[config.mk]
export PLATFORM = ihp-sg13g2
export DESIGN_NAME = nx_mesh_egress
export DESIGN_NICKNAME = d
export VERILOG_FILES = /design/src/rtl/nx_pkg.sv /design/src/rtl/nx_egress_unpack.sv /design/src/rtl/nx_mesh_egress.sv
export SDC_FILE = /design/constraint.sdc
export NUM_CORES = 1
export LEC_CHECK = 0
export BUFFER_PORTS_ARGS = -buffer_cell sg13g2_buf_2
export CORE_ASPECT_RATIO = 1.4
export CORE_UTILIZATION = 58
export CTS_CLUSTER_SIZE = 6
export DETAILED_ROUTE_END_ITERATION = 8
export PLACE_DENSITY_LB_ADDON = 0.3
export SKIP_LAST_GASP = 1
export SLEW_MARGIN = 40
export SYNTH_ARGS = -nofsm -noshare
export SYNTH_HDL_FRONTEND = slang
export SYNTH_HIERARCHICAL = 1
export SYNTH_SLANG_ARGS = --single-unit
[constraint.sdc]
create_clock -name clk_i -period 3.85 [get_ports clk_i]
set_clock_uncertainty 0.05 [all_clocks]
set_input_delay 0.77 -clock clk_i [delete_from_list [all_inputs] [get_ports clk_i]]
set_output_delay 0.77 -clock clk_i [all_outputs]
set_load 0.1 [all_outputs]
[src/rtl/nx_pkg.sv]
// nx_pkg: mesh message field layout, command codes and egress FSM states.
// Shared by every egress-side block.
package nx_pkg;

  localparam int NX_STREAM_W = 32;
  localparam int NX_ROW_W    = 4;
  localparam int NX_COL_W    = 4;
  localparam int NX_CMD_W    = 2;
  localparam int NX_IDX_W    = 3;

  // Fields are packed from the MSB down: row, col, command, idx, state.
  localparam int NX_ROW_LSB   = NX_STREAM_W - NX_ROW_W;
  localparam int NX_COL_LSB   = NX_ROW_LSB - NX_COL_W;
  localparam int NX_CMD_LSB   = NX_COL_LSB - NX_CMD_W;
  localparam int NX_IDX_LSB   = NX_CMD_LSB - NX_IDX_W;
  localparam int NX_STATE_BIT = NX_IDX_LSB - 1;

  typedef enum logic [NX_CMD_W-1:0] {
    NX_CMD_NOP    = 2'd0,
    NX_CMD_CFG    = 2'd1,
    NX_CMD_SIGNAL = 2'd2,
    NX_CMD_RSVD   = 2'd3
  } nx_cmd_e;

  typedef enum logic [1:0] {
    EG_IDLE,
    EG_COLLECT,
    EG_EMIT
  } nx_eg_state_e;

endpackage

[src/rtl/nx_egress_unpack.sv]
// nx_egress_unpack: splits an inbound mesh message into its fields
// and classifies it as a usable signal update.
module nx_egress_unpack
  import nx_pkg::*;
#(
  parameter int STREAM_WIDTH   = NX_STREAM_W,
  parameter int ADDR_ROW_WIDTH = NX_ROW_W,
  parameter int ADDR_COL_WIDTH = NX_COL_W,
  parameter int COMMAND_WIDTH  = NX_CMD_W,
  parameter int IDX_WIDTH      = NX_IDX_W,
  parameter int COLUMNS        = 4,
  parameter int ROW_LSB        = NX_ROW_LSB,
  parameter int COL_LSB        = NX_COL_LSB,
  parameter int CMD_LSB        = NX_CMD_LSB,
  parameter int IDX_LSB        = NX_IDX_LSB,
  parameter int STATE_BIT      = NX_STATE_BIT
) (
  input  logic [STREAM_WIDTH-1:0]   data,
  output logic [ADDR_COL_WIDTH-1:0] col,
  output logic [IDX_WIDTH-1:0]      idx,
  output logic                      state,
  output logic                      is_signal,
  output logic                      in_range
);

  logic [COMMAND_WIDTH-1:0] cmd;
  logic                     unused_bits;

  assign col   = data[COL_LSB +: ADDR_COL_WIDTH];
  assign idx   = data[IDX_LSB +: IDX_WIDTH];
  assign state = data[STATE_BIT];
  assign cmd   = data[CMD_LSB +: COMMAND_WIDTH];

  assign is_signal = (cmd == NX_CMD_SIGNAL);
  assign in_range  = (32'(col) < COLUMNS);

  // Row and the low payload bits carry nothing for the egress edge.
  assign unused_bits = ^{data[ROW_LSB +: ADDR_ROW_WIDTH],
                         data[STATE_BIT-1:0]};

endmodule

[src/rtl/nx_mesh_egress.sv]
// nx_mesh_egress: collects signal messages into an output vector and
// emits one snapshot per trigger. NX_EGRESS_CHANGE_MASK_EN adds out_changed_o.
module nx_mesh_egress
  import nx_pkg::*;
#(
  parameter int STREAM_WIDTH   = NX_STREAM_W,
  parameter int ADDR_ROW_WIDTH = NX_ROW_W,
  parameter int ADDR_COL_WIDTH = NX_COL_W,
  parameter int COMMAND_WIDTH  = NX_CMD_W,
  parameter int OUTPUTS        = 8,
  parameter int COLUMNS        = 4,
  parameter int COUNT_WIDTH    = 8
) (
  input  logic                         clk_i,
  input  logic                         rst_i,
  input  logic                         trigger_i,
  input  logic [COUNT_WIDTH-1:0]       expected_i,
  input  logic [STREAM_WIDTH-1:0]      ib_data_i,
  input  logic                         ib_valid_i,
  output logic                         ib_ready_o,
  output logic [COLUMNS*OUTPUTS-1:0]   out_data_o,
  output logic                         out_valid_o,
  input  logic                         out_ready_i,
  output logic [COUNT_WIDTH-1:0]       dropped_o,
`ifdef NX_EGRESS_CHANGE_MASK_EN
  output logic [COLUMNS*OUTPUTS-1:0]   out_changed_o,
`endif
  output logic                         overrun_o
);

  localparam int IDX_WIDTH = $clog2(OUTPUTS);
  localparam int VEC_WIDTH = COLUMNS * OUTPUTS;
  localparam int SEL_WIDTH = $clog2(VEC_WIDTH);

  nx_eg_state_e state_q, state_d;

  logic [COUNT_WIDTH-1:0]    exp_q, rcvd_q, rcvd_inc;
  logic [VEC_WIDTH-1:0]      vec_q;
  logic [ADDR_COL_WIDTH-1:0] col;
  logic [IDX_WIDTH-1:0]      idx;
  logic [SEL_WIDTH-1:0]      bit_sel;
  logic bit_state, is_signal, in_range;
  logic accept, update, drop, done;

  nx_egress_unpack #(
    .STREAM_WIDTH   (STREAM_WIDTH),
    .ADDR_ROW_WIDTH (ADDR_ROW_WIDTH),
    .ADDR_COL_WIDTH (ADDR_COL_WIDTH),
    .COMMAND_WIDTH  (COMMAND_WIDTH),
    .IDX_WIDTH      (IDX_WIDTH),
    .COLUMNS        (COLUMNS)
  ) u_unpack (
    .data      (ib_data_i),
    .col       (col),
    .idx       (idx),
    .state     (bit_state),
    .is_signal (is_signal),
    .in_range  (in_range)
  );

  assign accept   = ib_valid_i & ib_ready_o;
  assign update   = accept & is_signal & in_range;
  assign drop     = accept & ~(is_signal & in_range);
  assign rcvd_inc = rcvd_q + COUNT_WIDTH'(1);
  assign bit_sel  = SEL_WIDTH'(col) * SEL_WIDTH'(OUTPUTS)
                  + SEL_WIDTH'(idx);

  // The equality term alone covers a zero expectation on entry.
  assign done = (rcvd_q == exp_q) | (update & (rcvd_inc == exp_q));

  always_ff @(posedge clk_i) begin
    if (rst_i) state_q <= EG_IDLE;
    else       state_q <= state_d;
  end

  always_comb begin
    state_d = state_q;
    unique case (state_q)
      EG_IDLE:    if (trigger_i)   state_d = EG_COLLECT;
      EG_COLLECT: if (done)        state_d = EG_EMIT;
      EG_EMIT:    if (out_ready_i) state_d = EG_IDLE;
      default:                     state_d = EG_IDLE;
    endcase
  end

  always_comb begin
    ib_ready_o  = (state_q == EG_COLLECT);
    out_valid_o = (state_q == EG_EMIT);
  end

  always_ff @(posedge clk_i) begin
    if (rst_i) begin
      exp_q     <= '0;
      rcvd_q    <= '0;
      vec_q     <= '0;
      dropped_o <= '0;
      overrun_o <= 1'b0;
    end else begin
      if (state_q == EG_IDLE && trigger_i) begin
        exp_q  <= expected_i;
        rcvd_q <= '0;
      end
      if (update) begin
        vec_q[bit_sel] <= bit_state;
        rcvd_q         <= rcvd_inc;
      end
      if (drop && dropped_o != '1)
        dropped_o <= dropped_o + COUNT_WIDTH'(1);
      if (trigger_i && state_q != EG_IDLE)
        overrun_o <= 1'b1;
    end
  end

  assign out_data_o = vec_q;

`ifdef NX_EGRESS_CHANGE_MASK_EN
  logic [VEC_WIDTH-1:0] prev_q;

  always_ff @(posedge clk_i) begin
    if (rst_i)
      prev_q <= '0;
    else if (out_valid_o && out_ready_i)
      prev_q <= vec_q;
  end

  assign out_changed_o = vec_q ^ prev_q;
`endif

endmodule

; Word-level counts from Yosys, hierarchy flattened
; Cells that the tools add are included.
[totals]
inputBits = 45
elab_cells = 46
output_inout_bits = 43
ff_bits = 59
[classes]
n_reduce_logical = 8
n_addsub = 3
eq_ne = 9
order_cmp = 3
n_bitwise = 8
n_mux = 9
[ops]
columns = cell, count
row1 = $bwmux 32, 1
row2 = $add 8x1->8 const B, 2
row3 = $eq 8x8->1, 2
row4 = $mux 8, 2
row5 = $ne 8x8->1 const B, 1
row6 = $and 1x1->1, 6
row7 = $lt 5x6->1 const B, 1
row8 = $mux 2, 3
row9 = $pmux 2 s3, 1
row10 = $add 5x3->5, 1
row11 = $demux 1 s5, 1
row12 = $ge 5x1->1 const B, 1
row13 = $eq 2x2->1 const B, 2
row14 = $logic_and 1x1->1, 4
row15 = $lt 4x3->1 const B, 1
row16 = $ne 2x1->1 const B, 2
row17 = $reduce_bool 2->1, 2
row18 = $reduce_and 3->1, 1
row19 = $eq 2x1->1 const B, 1
row20 = $logic_not 2->1, 1
row21 = $ne 2x2->1 const B, 1
row22 = $mux 1, 1
row23 = $not 1->1, 1
row24 = $or 1x1->1, 1

; Depth between registers and ports, before layout
; Gate-level depths: netlist of run 1.
[logic_depth]
word_depth = 8
ltp_mapped = 7
depth_no_buf = 6

; Cells and area by module
; Netlist of run 1, hierarchy kept.
[by_module_without_submodules]
columns = mod, seq_area_each_um2, instances, area_per_inst_um2, cells_per_inst
row1 = nx_mesh_egress, 2890.3, 1, 5787.9, 372
row2 = nx_egress_unpack, 0.0, 1, 78.0, 10

; Worst setup path before layout of run 1
; No wires, ideal clock.
[synth_path]
path_kind = input-to-reg
start = input port ib_data_i[23]
end = register vec_q[10], in the netlist out_data_o[10]
setup_time_ns = 0.126
path_buffers = 1
required_ns = 3.674
cell_stages = 7
setup_slack_ns = 2.113
arrival_time_ns = 1.561
path_cell_list = nor2b_2 nand2_1 buf_2 nor4_2 nand2_1 nand2_1 a21oi_1
[synth_via]
elab_chain_cells = 3
[synth_rtl]
columns = item, line
row1 = "start, declared", nx_mesh_egress.sv:18  ; input logic [STREAM_WIDTH-1:0] ib_data_i,
row2 = $eq 2x2->1, nx_egress_unpack.sv:34  ; assign is_signal = (cmd == NX_CMD_SIGNAL);
row3 = $and 1x1->1 (2 in series), nx_mesh_egress.sv:62  ; assign update = accept & is_signal & in_range;
row4 = "end signal, assigned by index", nx_mesh_egress.sv:104  ; vec_q[bit_sel] <= bit_state;
row5 = "end, declared", nx_mesh_egress.sv:38  ; logic [VEC_WIDTH-1:0] vec_q;
; No other way between the ends.
; A chain may end at the register's enable or synchronous reset.

; Worst setup path after layout of run 1
[layout_path]
start = register state_q[0]
end = output port ib_ready_o
[layout_via]
elab_chain_cells = 1
[layout_rtl]
columns = item, line
row1 = "start, declared", nx_mesh_egress.sv:35  ; nx_eg_state_e state_q, state_d;
row2 = "start signal, assigned", nx_mesh_egress.sv:73  ; else state_q <= state_d;
row3 = $eq 2x1->1, nx_mesh_egress.sv:87  ; ib_ready_o = (state_q == EG_COLLECT);
row4 = "end, declared", nx_mesh_egress.sv:20  ; output logic ib_ready_o,
; No other way between the ends.

==> results_dict.tcl, run 1 <==
set metrics [dict create \
    die_area_mm2 0.01844 \
    max_stage_delay_ns 0.26 \
    reg2reg_to "out_data_o[4]$_SDFFE_PP0P_" \
    final_cell_mix "nand2_1, buf_2, dfrbpq_1, tiehi, a21oi_1" \
    cts_hold_buffers 0 \
    fmax_mhz 545.7 \
    worstMarginPinSlew_ns 0.3821 \
    vias_per_cell 5.508 \
    r2r_cells 5 \
    crit_cells 2 \
    crit_buf_inv 1 \
    hold_violations 0 \
    arrival_ns 1.01 \
    ant_nets 0 \
    crit_family "buffers and inverters" \
    wl_per_cell_um 20.76 \
    num_vias 2886 \
    cts-resized-gates 0 \
    gr-usage-all-layers_pct 8.534 \
    required_ns 3.03 \
    ios 88 \
    htree_levels 4 \
    max_cap_violations 0 \
    ys_warn_count 4 \
    maxSlewHeadroom_pct 84.76 \
    grt_max_degree 17 \
    routed_wl_um 10880 \
    run_status "finished with violations" \
    setup_viol 0 \
    nWellTaps 0 \
    drv_fanout 1 \
    grt_setup_unrepaired "false" \
    syn_avg_cell_area_um2 15.40 \
    slew_violations 0 \
    cp_slowest_cell "buf_2" \
    hold_path.class "reg -> reg" \
    synth_cells 380 \
    first_pass_iters 4 \
    path_class "reg -> out" \
    cp-endpoint "ib_ready_o" \
    layout_commonest_cell "nand2_1" \
    crit_path_max_fanout 6 \
    cts_buffer_depth 2 \
    post-dp-hpwl_um 8381 \
    fin_cells 524 \
    cellPowerDensity_mw_per_mm2 201.6 \
    failed_checks "max-fanout violations" \
    root_buffer "buf_4" \
    nNetsFinal 566 \
    dp_cells 502 \
    dr.first_iter.drc_count 248 \
    end_kind "output pin" \
    clkTransAtPathRegs_ns 0.03 \
    gr-total-overflow 0 \
    cts_buffers 17 \
    timing.final.crit_share_pct 47.59 \
    clk_latency_ns 0.33 \
    synth_area_mm2 0.005851 \
    diodes 0 \
    cts_tree "done" \
    num_rows 31 \
    vdd_drop_max_v 0.003252 \
    cts_sinks 59 \
    leakagePower_uw 0.1991 \
    crit_start "state_q[0]$_SDFFE_PP0P_" \
    start_util_pct 59.11 \
    die_h_um 153.8 \
    route.detailed.drc 0 \
    die_width_um 119.9 \
    gp_congestion 0.4986 \
    grt_pass1_wl_um 17620 \
    fin_crit_ns 1.832 \
    core-area_mm2 0.009899 \
    reg2reg_from "state_q[0]$_SDFFE_PP0P_" \
    tns_ns 0 \
    portBuffers 65 \
    cts_setup_buffers 0 \
    grt_antenna_before_repair 0 \
    start_kind "flop" \
    crit_path_cell_trace "nor2b_1, buf_2" \
    grt_pass1_vias 2839 \
    drive_gt1_share_pct 17.94 \
    area_growth_pct 24.16 \
    rrSetupSlack_ns 2.32 \
]
[worst min-delay path by stage]
stage                                      from                          end  slack, ns  depth (start not counted)
floorplan                 exp_q[1]$_SDFFE_PP0P_        exp_q[1]$_SDFFE_PP0P_       0.24                          2
global placement         overrun_o$_SDFFE_PP0P_       overrun_o$_SDFFE_PP0P_       0.23                          2
detailed placement       overrun_o$_SDFFE_PP0P_       overrun_o$_SDFFE_PP0P_       0.24                          2
CTS                      overrun_o$_SDFFE_PP0P_       overrun_o$_SDFFE_PP0P_       0.25                          2
global route        out_data_o[14]$_SDFFE_PP0P_  out_data_o[14]$_SDFFE_PP0P_       0.26                          2
finish                   overrun_o$_SDFFE_PP0P_       overrun_o$_SDFFE_PP0P_       0.25                          2
[report_power, final]
| part | total [µW] | switching, µW | internal, µW |
|---|---|---|---|
| Combinational | 118 | 80.5 | 37.7 |
| Clock | 491 | 174 | 316 |
| Sequential | 856 | 8.82 | 847 |
[metal layers]
layer	wire length [µm]	track usage (%)	part of all wire [%]
Metal4	525	0.5522	4.8
Metal3	4080	11.42	38
Metal5	0	0	0
Metal2	6275	23.54	58
[stage by stage]
step | utilization, % | instance area [µm²] | worst slack [ns] | power, µW | hold WS, ns
after floorplan | - | 6272 | 2.113 | 950.3 | 0.2355
after global placement | 69.15 | 6846 | 1.783 | 976.3 | 0.2288
after detailed placement | 69.15 | 6846 | 1.723 | 979.5 | 0.2409
after CTS | 73.39 | 7265 | 2.004 | 1473 | 0.2505
after global routing | 73.39 | 7265 | 1.940 | 1517 | 0.2632
final | 73.39 | 7265 | 2.018 | 1465 | 0.2451
[tightest hold or removal path, delay by kind of cell, from the launching register on]
family,cells,cell delay (ns)
AOI/OAI and AO/OA,1,0.05
and+or+nand+nor,1,0.03
DFF,1,0.18
[layout make-up]
class                   instances  area [µm²]
inverters                       5       27.22
clock buffers                  17       391.9
fillers                       468        2635
clock inverters                 5       27.22
multi-input cells             290        2736
flip-flops and latches         59        2890
tie cells                      59       428.2
repair buffers                 89       763.9
[registers in the layout (all words and copies together), names as in the netlist]
| signal | flops |
|---|---|
| out_data_o | 32 |
| dropped_o | 8 |
| exp_q | 8 |
| rcvd_q | 8 |
| overrun_o | 1 |
| state_q | 2 |
(Power assumes the default switching activity.)
==> run 2, diff against run 1 <==
--- a/config.mk
+++ b/config.mk
@@ -7,7 +7,7 @@
 export LEC_CHECK = 0
 export BUFFER_PORTS_ARGS = -buffer_cell sg13g2_buf_2
 export CORE_ASPECT_RATIO = 1.4
-export CORE_UTILIZATION = 58
+export CORE_UTILIZATION = 49
 export CTS_CLUSTER_SIZE = 6
 export DETAILED_ROUTE_END_ITERATION = 8
 export PLACE_DENSITY_LB_ADDON = 0.3
==> constraint.sdc (replaced) <==
create_clock -name clk_i -period 1.5 [get_ports clk_i]
set_clock_uncertainty 0.05 [all_clocks]
set_input_delay 0.3 -clock clk_i [delete_from_list [all_inputs] [get_ports clk_i]]
set_output_delay 0.3 -clock clk_i [all_outputs]
set_load 0.1 [all_outputs]
==> run 2 against run 1 <==
- the run still ends with max-fanout violations unresolved
- cell count up 2.5%
- clock power rose to 2.6 times the previous value
- worst setup slack worse by 1.9 ns
- cell area up 1.6%
- first-iteration DRC count down 19%
- power rose to 2.6 times the previous value
- combinational power rose to 2.6 times the previous value
- critical path depth unchanged
- largest cell class unchanged
- via count down 0.69%
- sequential power rose to 2.6 times the previous value
- non-clock buffer count up 13
- global-route usage down 0.76 points
- highest routed layer unchanged
==> results_dict.tcl, run 2 (synthesis results as in run 1) <==
set metrics [dict create \
    run_status "finished with violations" \
    failed_checks "max-fanout violations" \
    post-dp-hpwl_um 8779 \
    largest_reg_flops 32 \
    clk_latency_ns 0.33 \
    final_cell_mix "nand2_1, buf_2, dfrbpq_1, tiehi, a21oi_1" \
    area_growth_pct 26.11 \
    grt_pass1_vias 2850 \
    crit_path_max_fanout 6 \
    cts-resized-gates 0 \
    gr-total-overflow 0 \
    num_vias 2866 \
    grt_max_degree 17 \
    die_width_um 127.4 \
    die_h_um 164.3 \
    hold_violations 0 \
    end_kind "output pin" \
    die_area_mm2 0.02092 \
    num_rows 33 \
    reg2reg_from "state_q[0]$_SDFFE_PP0P_" \
    maxSlewHeadroom_pct 86.81 \
    gp_congestion 0.4840 \
    whs_endpoint "exp_q[7]$_SDFFE_PP0P_" \
    routed_wl_um 11030 \
    drive_gt1_share_pct 18.99 \
    diodes 0 \
    core-area_mm2 0.01144 \
    worstMarginPinSlew_ns 0.3308 \
    vias_per_cell 5.337 \
    vdd_drop_max_v 0.005790 \
    stdcell_area_mm2 0.007379 \
    grt_pass1_wl_um 17780 \
    nNetsFinal 579 \
    route.detailed.drc 0 \
    wl_per_cell_um 20.55 \
    path_class "reg -> out" \
    rrSetupSlack_ns 0.15 \
    hold_depth 3 \
    drv_fanout 1 \
    hold_start "expected_i[7]" \
    p_clk_share_pct 33.7 \
    max_cap_violations 0 \
    fin_crit_ns 1.388 \
    cts_sinks 59 \
    ios 88 \
    setup_ws_ns 0.1122 \
    nWellTaps 0 \
    swShare_pct 18.18 \
    gr-usage-all-layers_pct 7.772 \
    tns_ns 0 \
    postPlaceCellArea_mm2 0.006960 \
    p_comb_share_pct 8.1 \
    hold_path.class "in -> reg" \
    p_int_uw 3086 \
    cts_tree "done" \
    slew_violations 0 \
    cts_buffers 17 \
    portBuffers 65 \
    required_ns 1.15 \
    start_util_pct 51.17 \
    timing.final.crit_share_pct 92.52 \
    cts_setup_buffers 0 \
    clkTransAtPathRegs_ns 0.03 \
    setup_viol 0 \
    cts_buffer_depth 2 \
    dr.first_iter.drc_count 201 \
    leakagePower_uw 0.2829 \
    p_seq_share_pct 58.2 \
    grt_setup_unrepaired "false" \
    htree_levels 4 \
    switchingPower_uw 685.5 \
    grt_antenna_before_repair 0 \
    pre_cts_ws_ns -0.01064 \
    fmax_mhz 720.6 \
    cts_hold_buffers 0 \
    cellPowerDensity_mw_per_mm2 511.1 \
    reg2reg_to "out_data_o[18]$_SDFFE_PP0P_" \
    ant_nets 0 \
    root_buffer "buf_4" \
    fill_cells 617 \
    arrival_ns 1.04 \
    layout_commonest_cell "nand2_1" \
    start_kind "flop" \
    first_pass_iters 4 \
    r2r_cells 6 \
]
## run 2: layer usage
layer	vias to the layer above	global-route usage (%)	wire (µm)
Metal2	1223	22.16	6601
Metal5	-	0	0
Metal3	54	10.24	4093
Metal1	1589	-	-
Metal4	0	0.1131	339
## run 2: worst max-delay path, stage by stage (launching register included)
cell and delay [ns]:
dfrbpq_1 0.24, nor2b_1 0.21, buf_2 0.27
## run 2: layout make-up
class	count	area, µm²	share of cell area, %
Clock buffer	17	391.9	5.311
Multi-Input combinational cell	290	2736	37.08
Clock inverter	5	27.22	0.3688
Sequential cell	59	2890	39.17
Inverter	5	27.22	0.3688
Tie cell	59	428.2	5.803
Timing Repair Buffer	102	878.2	11.90
## run 2: power groups by stage
stage                     sequential (µW)  combinational [µW]  clock, µW
after CTS                            2200                 304       1300
after detailed placement             2220                 302          0
after global placement               2220                 295          0
final                                2200                 306       1270
after global routing                 2200                 337       1370
after floorplan                      2230                 204          0
## run 2: how the worst max path moves through the flow
stage	startpoint	end	slack [ns]	cells past startpoint
after floorplan	state_q[0]$_SDFFE_PP0P_	state_q[1]$_SDFFE_PP0P_	0.02	4
after detailed placement	ib_data_i[23]	out_data_o[18]$_SDFFE_PP0P_	-0.01	8
after global routing	state_q[0]$_SDFFE_PP0P_	out_data_o[18]$_SDFFE_PP0P_	0.008	6
after CTS	state_q[0]$_SDFFE_PP0P_	ib_ready_o	0.1	2
final	state_q[0]$_SDFFE_PP0P_	ib_ready_o	0.11	2
after global placement	ib_data_i[23]	out_data_o[19]$_SDFFE_PP0P_	0.04	7
## run 2: stage by stage
step	hold slack (ns)	power, µW	std cells	utilization [%]
after global placement	0.2296	2511	515	60.86
final	0.08637	3772	537	64.52
after floorplan	0.2355	2439	438	-
after detailed placement	0.2327	2520	515	60.86
after CTS	0.07443	3799	537	64.52
after global routing	0.05361	3908	537	64.52
==> run 3, diff against run 2 <==
--- a/config.mk
+++ b/config.mk
@@ -6,10 +6,13 @@
 export NUM_CORES = 1
 export LEC_CHECK = 0
 export BUFFER_PORTS_ARGS = -buffer_cell sg13g2_buf_2
+export CELL_PAD_IN_SITES_DETAIL_PLACEMENT = 1
+export CELL_PAD_IN_SITES_GLOBAL_PLACEMENT = 2
 export CORE_ASPECT_RATIO = 1.4
-export CORE_UTILIZATION = 49
+export CORE_UTILIZATION = 31
 export CTS_CLUSTER_SIZE = 6
 export DETAILED_ROUTE_END_ITERATION = 8
+export MAX_ROUTING_LAYER = Metal4
 export PLACE_DENSITY_LB_ADDON = 0.3
 export SKIP_LAST_GASP = 1
 export SLEW_MARGIN = 40
==> run 3 against run 2 <==
- the flow still finishes with violations (max-fanout violations)
- clock power up 73%
- register-to-register slack gained 0.02 ns
- maximum frequency up 2.3%
- die area increased by 43%
- utilization fell by 22 points
- cell area rose by 5.8%
- worst hold slack improved by 0.041 ns
- non-clock buffer count rose by 5
- critical path type unchanged
- critical endpoint unchanged
==> results_dict.tcl, run 3 (synthesis results as in run 1) <==
set metrics [dict create \
    layout_commonest_cell "nand2_1" \
    path_class "reg -> out" \
    cellPowerDensity_mw_per_mm2 604.3 \
    start_kind "flop" \
    fmax_mhz 736.9 \
    start_util_pct 31.86 \
    diodes 0 \
    max_cap_violations 0 \
    hold_start "expected_i[5]" \
    route.detailed.drc 0 \
    cts_sinks 59 \
    gr-usage-all-layers_pct 8.507 \
    timing.final.crit_share_pct 90.46 \
    ios 88 \
    vias_per_cell 5.363 \
    hold_depth 3 \
    run_status "finished with violations" \
    nWellTaps 0 \
    ant_nets 0 \
    max_stage_delay_ns 0.27 \
    num_vias 2907 \
    cts_buffers 17 \
    wl_per_cell_um 23.49 \
    fin_crit_ns 1.357 \
    crit_path_cell_trace "nor2b_1, buf_2" \
    leakagePower_uw 0.6460 \
    crit_family "buffers and inverters" \
    crit_buf_inv 1 \
    grt_pass1_wl_um 20610 \
    failed_checks "max-fanout violations" \
    fill_cells 1335 \
    cts_buffer_depth 2 \
    dr.first_iter.drc_count 139 \
    core-area_mm2 0.01837 \
    end_kind "output pin" \
    cp_slowest_cell "buf_2" \
    area_growth_pct 33.36 \
    clkTransAtPathRegs_ns 0.03 \
    drv_fanout 1 \
    vdd_drop_max_v 0.006445 \
    final_cell_mix "nand2_1, buf_2, dfrbpq_1, tiehi, a21oi_1" \
    post-dp-hpwl_um 10130 \
    grt_setup_unrepaired "false" \
    grt_max_degree 17 \
    root_buffer "buf_8" \
    slew_violations 0 \
    routed_wl_um 12730 \
    drive_gt1_share_pct 19.19 \
    htree_levels 4 \
    reg2reg_from "rcvd_q[3]$_SDFFE_PP0P_" \
    final_core_util_pct 42.49 \
    clk_latency_ns 0.29 \
    largest_reg_flops 32 \
    hold_path.class "in -> reg" \
    gr-total-overflow 0 \
    grt_antenna_before_repair 0 \
    finalPower_uw 4716 \
    tns_ns 0 \
    cts_tree "done" \
    r2r_cells 5 \
    setup_viol 0 \
    die_h_um 197.6 \
    required_ns 1.15 \
    maxSlewHeadroom_pct 84.70 \
    die_width_um 151.1 \
    hold_violations 0 \
    first_pass_iters 4 \
    arrival_ns 1.01 \
    grt_pass1_vias 3139 \
    portBuffers 65 \
    reg2reg_to "state_q[1]$_SDFFE_PP0P_" \
    num_rows 42 \
    cts_hold_buffers 0 \
    nNetsFinal 584 \
    cts_setup_buffers 0 \
    worstMarginPinSlew_ns 0.3835 \
    whs_endpoint "exp_q[5]$_SDFFE_PP0P_" \
    crit_path_max_fanout 6 \
    cts-resized-gates 0 \
    rrSetupSlack_ns 0.17 \
    die_area_mm2 0.02985 \
    gp_congestion 0.6035 \
]
==> run 3: final cells by class <==
type / count / area, µm² / share of cell area [%]
clock buffer: 17 / 749.3 / 9.602
sequential: 59 / 2890 / 37.04
timing repair buffer: 107 / 945.3 / 12.11
multi-input combinational: 290 / 2736 / 35.06
inverter: 5 / 27.22 / 0.3488
tie: 59 / 428.2 / 5.487
clock inverter: 5 / 27.22 / 0.3488
==> run 3: worst max path at each step <==
stage                                  end                     from  depth (start not counted)  slack, ns
3_5_place_dp   out_data_o[26]$_SDFFE_PP0P_            ib_data_i[23]                          9       0.02
4_1_cts                         ib_ready_o  state_q[0]$_SDFFE_PP0P_                          2       0.11
6_report                        ib_ready_o  state_q[0]$_SDFFE_PP0P_                          2       0.14
3_3_place_gp   out_data_o[26]$_SDFFE_PP0P_            ib_data_i[23]                          8       0.02
5_1_grt        out_data_o[20]$_SDFFE_PP0P_  state_q[1]$_SDFFE_PP0P_                          7       0.01
2_1_floorplan      state_q[1]$_SDFFE_PP0P_  state_q[0]$_SDFFE_PP0P_                          4       0.02
==> run 3: metal layers <==
layer / part of all wire (%) / vias to the layer above / global-route usage [%] / wire [µm]
Metal4: 0.88 / 0 / 0 / 112
Metal1: - / 1598 / - / -
Metal3: 37 / 24 / 8.325 / 4755
Metal5: 0 / - / - / 0
Metal2: 62 / 1285 / 17.24 / 7865
==> run 3: worst reg2reg max path: stages (launching register included) <==
cell and delay (ns):
dfrbpq_1 0.23, nand4_1 0.22, nor2_2 0.15, mux2_1 0.21, nor4_2 0.20, a21o_1 0.15
==> run 3: per-stage QoR <==
step	instances	cell area, µm²	worst slack [ns]	hold WS (ns)
2_1_floorplan	438	6272	0.01882	0.2355
3_3_place_gp	520	7027	0.02483	0.2324
3_5_place_dp	520	7027	0.02305	0.2295
4_1_cts	542	7804	0.1137	0.1039
5_1_grt	542	7804	0.01282	0.1074
6_report	542	7804	0.1430	0.1277
==> run 3: power breakdown <==
group	switching (µW)	internal [µW]
Sequential	22.3	2180
Combinational	214	103
Clock	597	1600
Total	834	3880
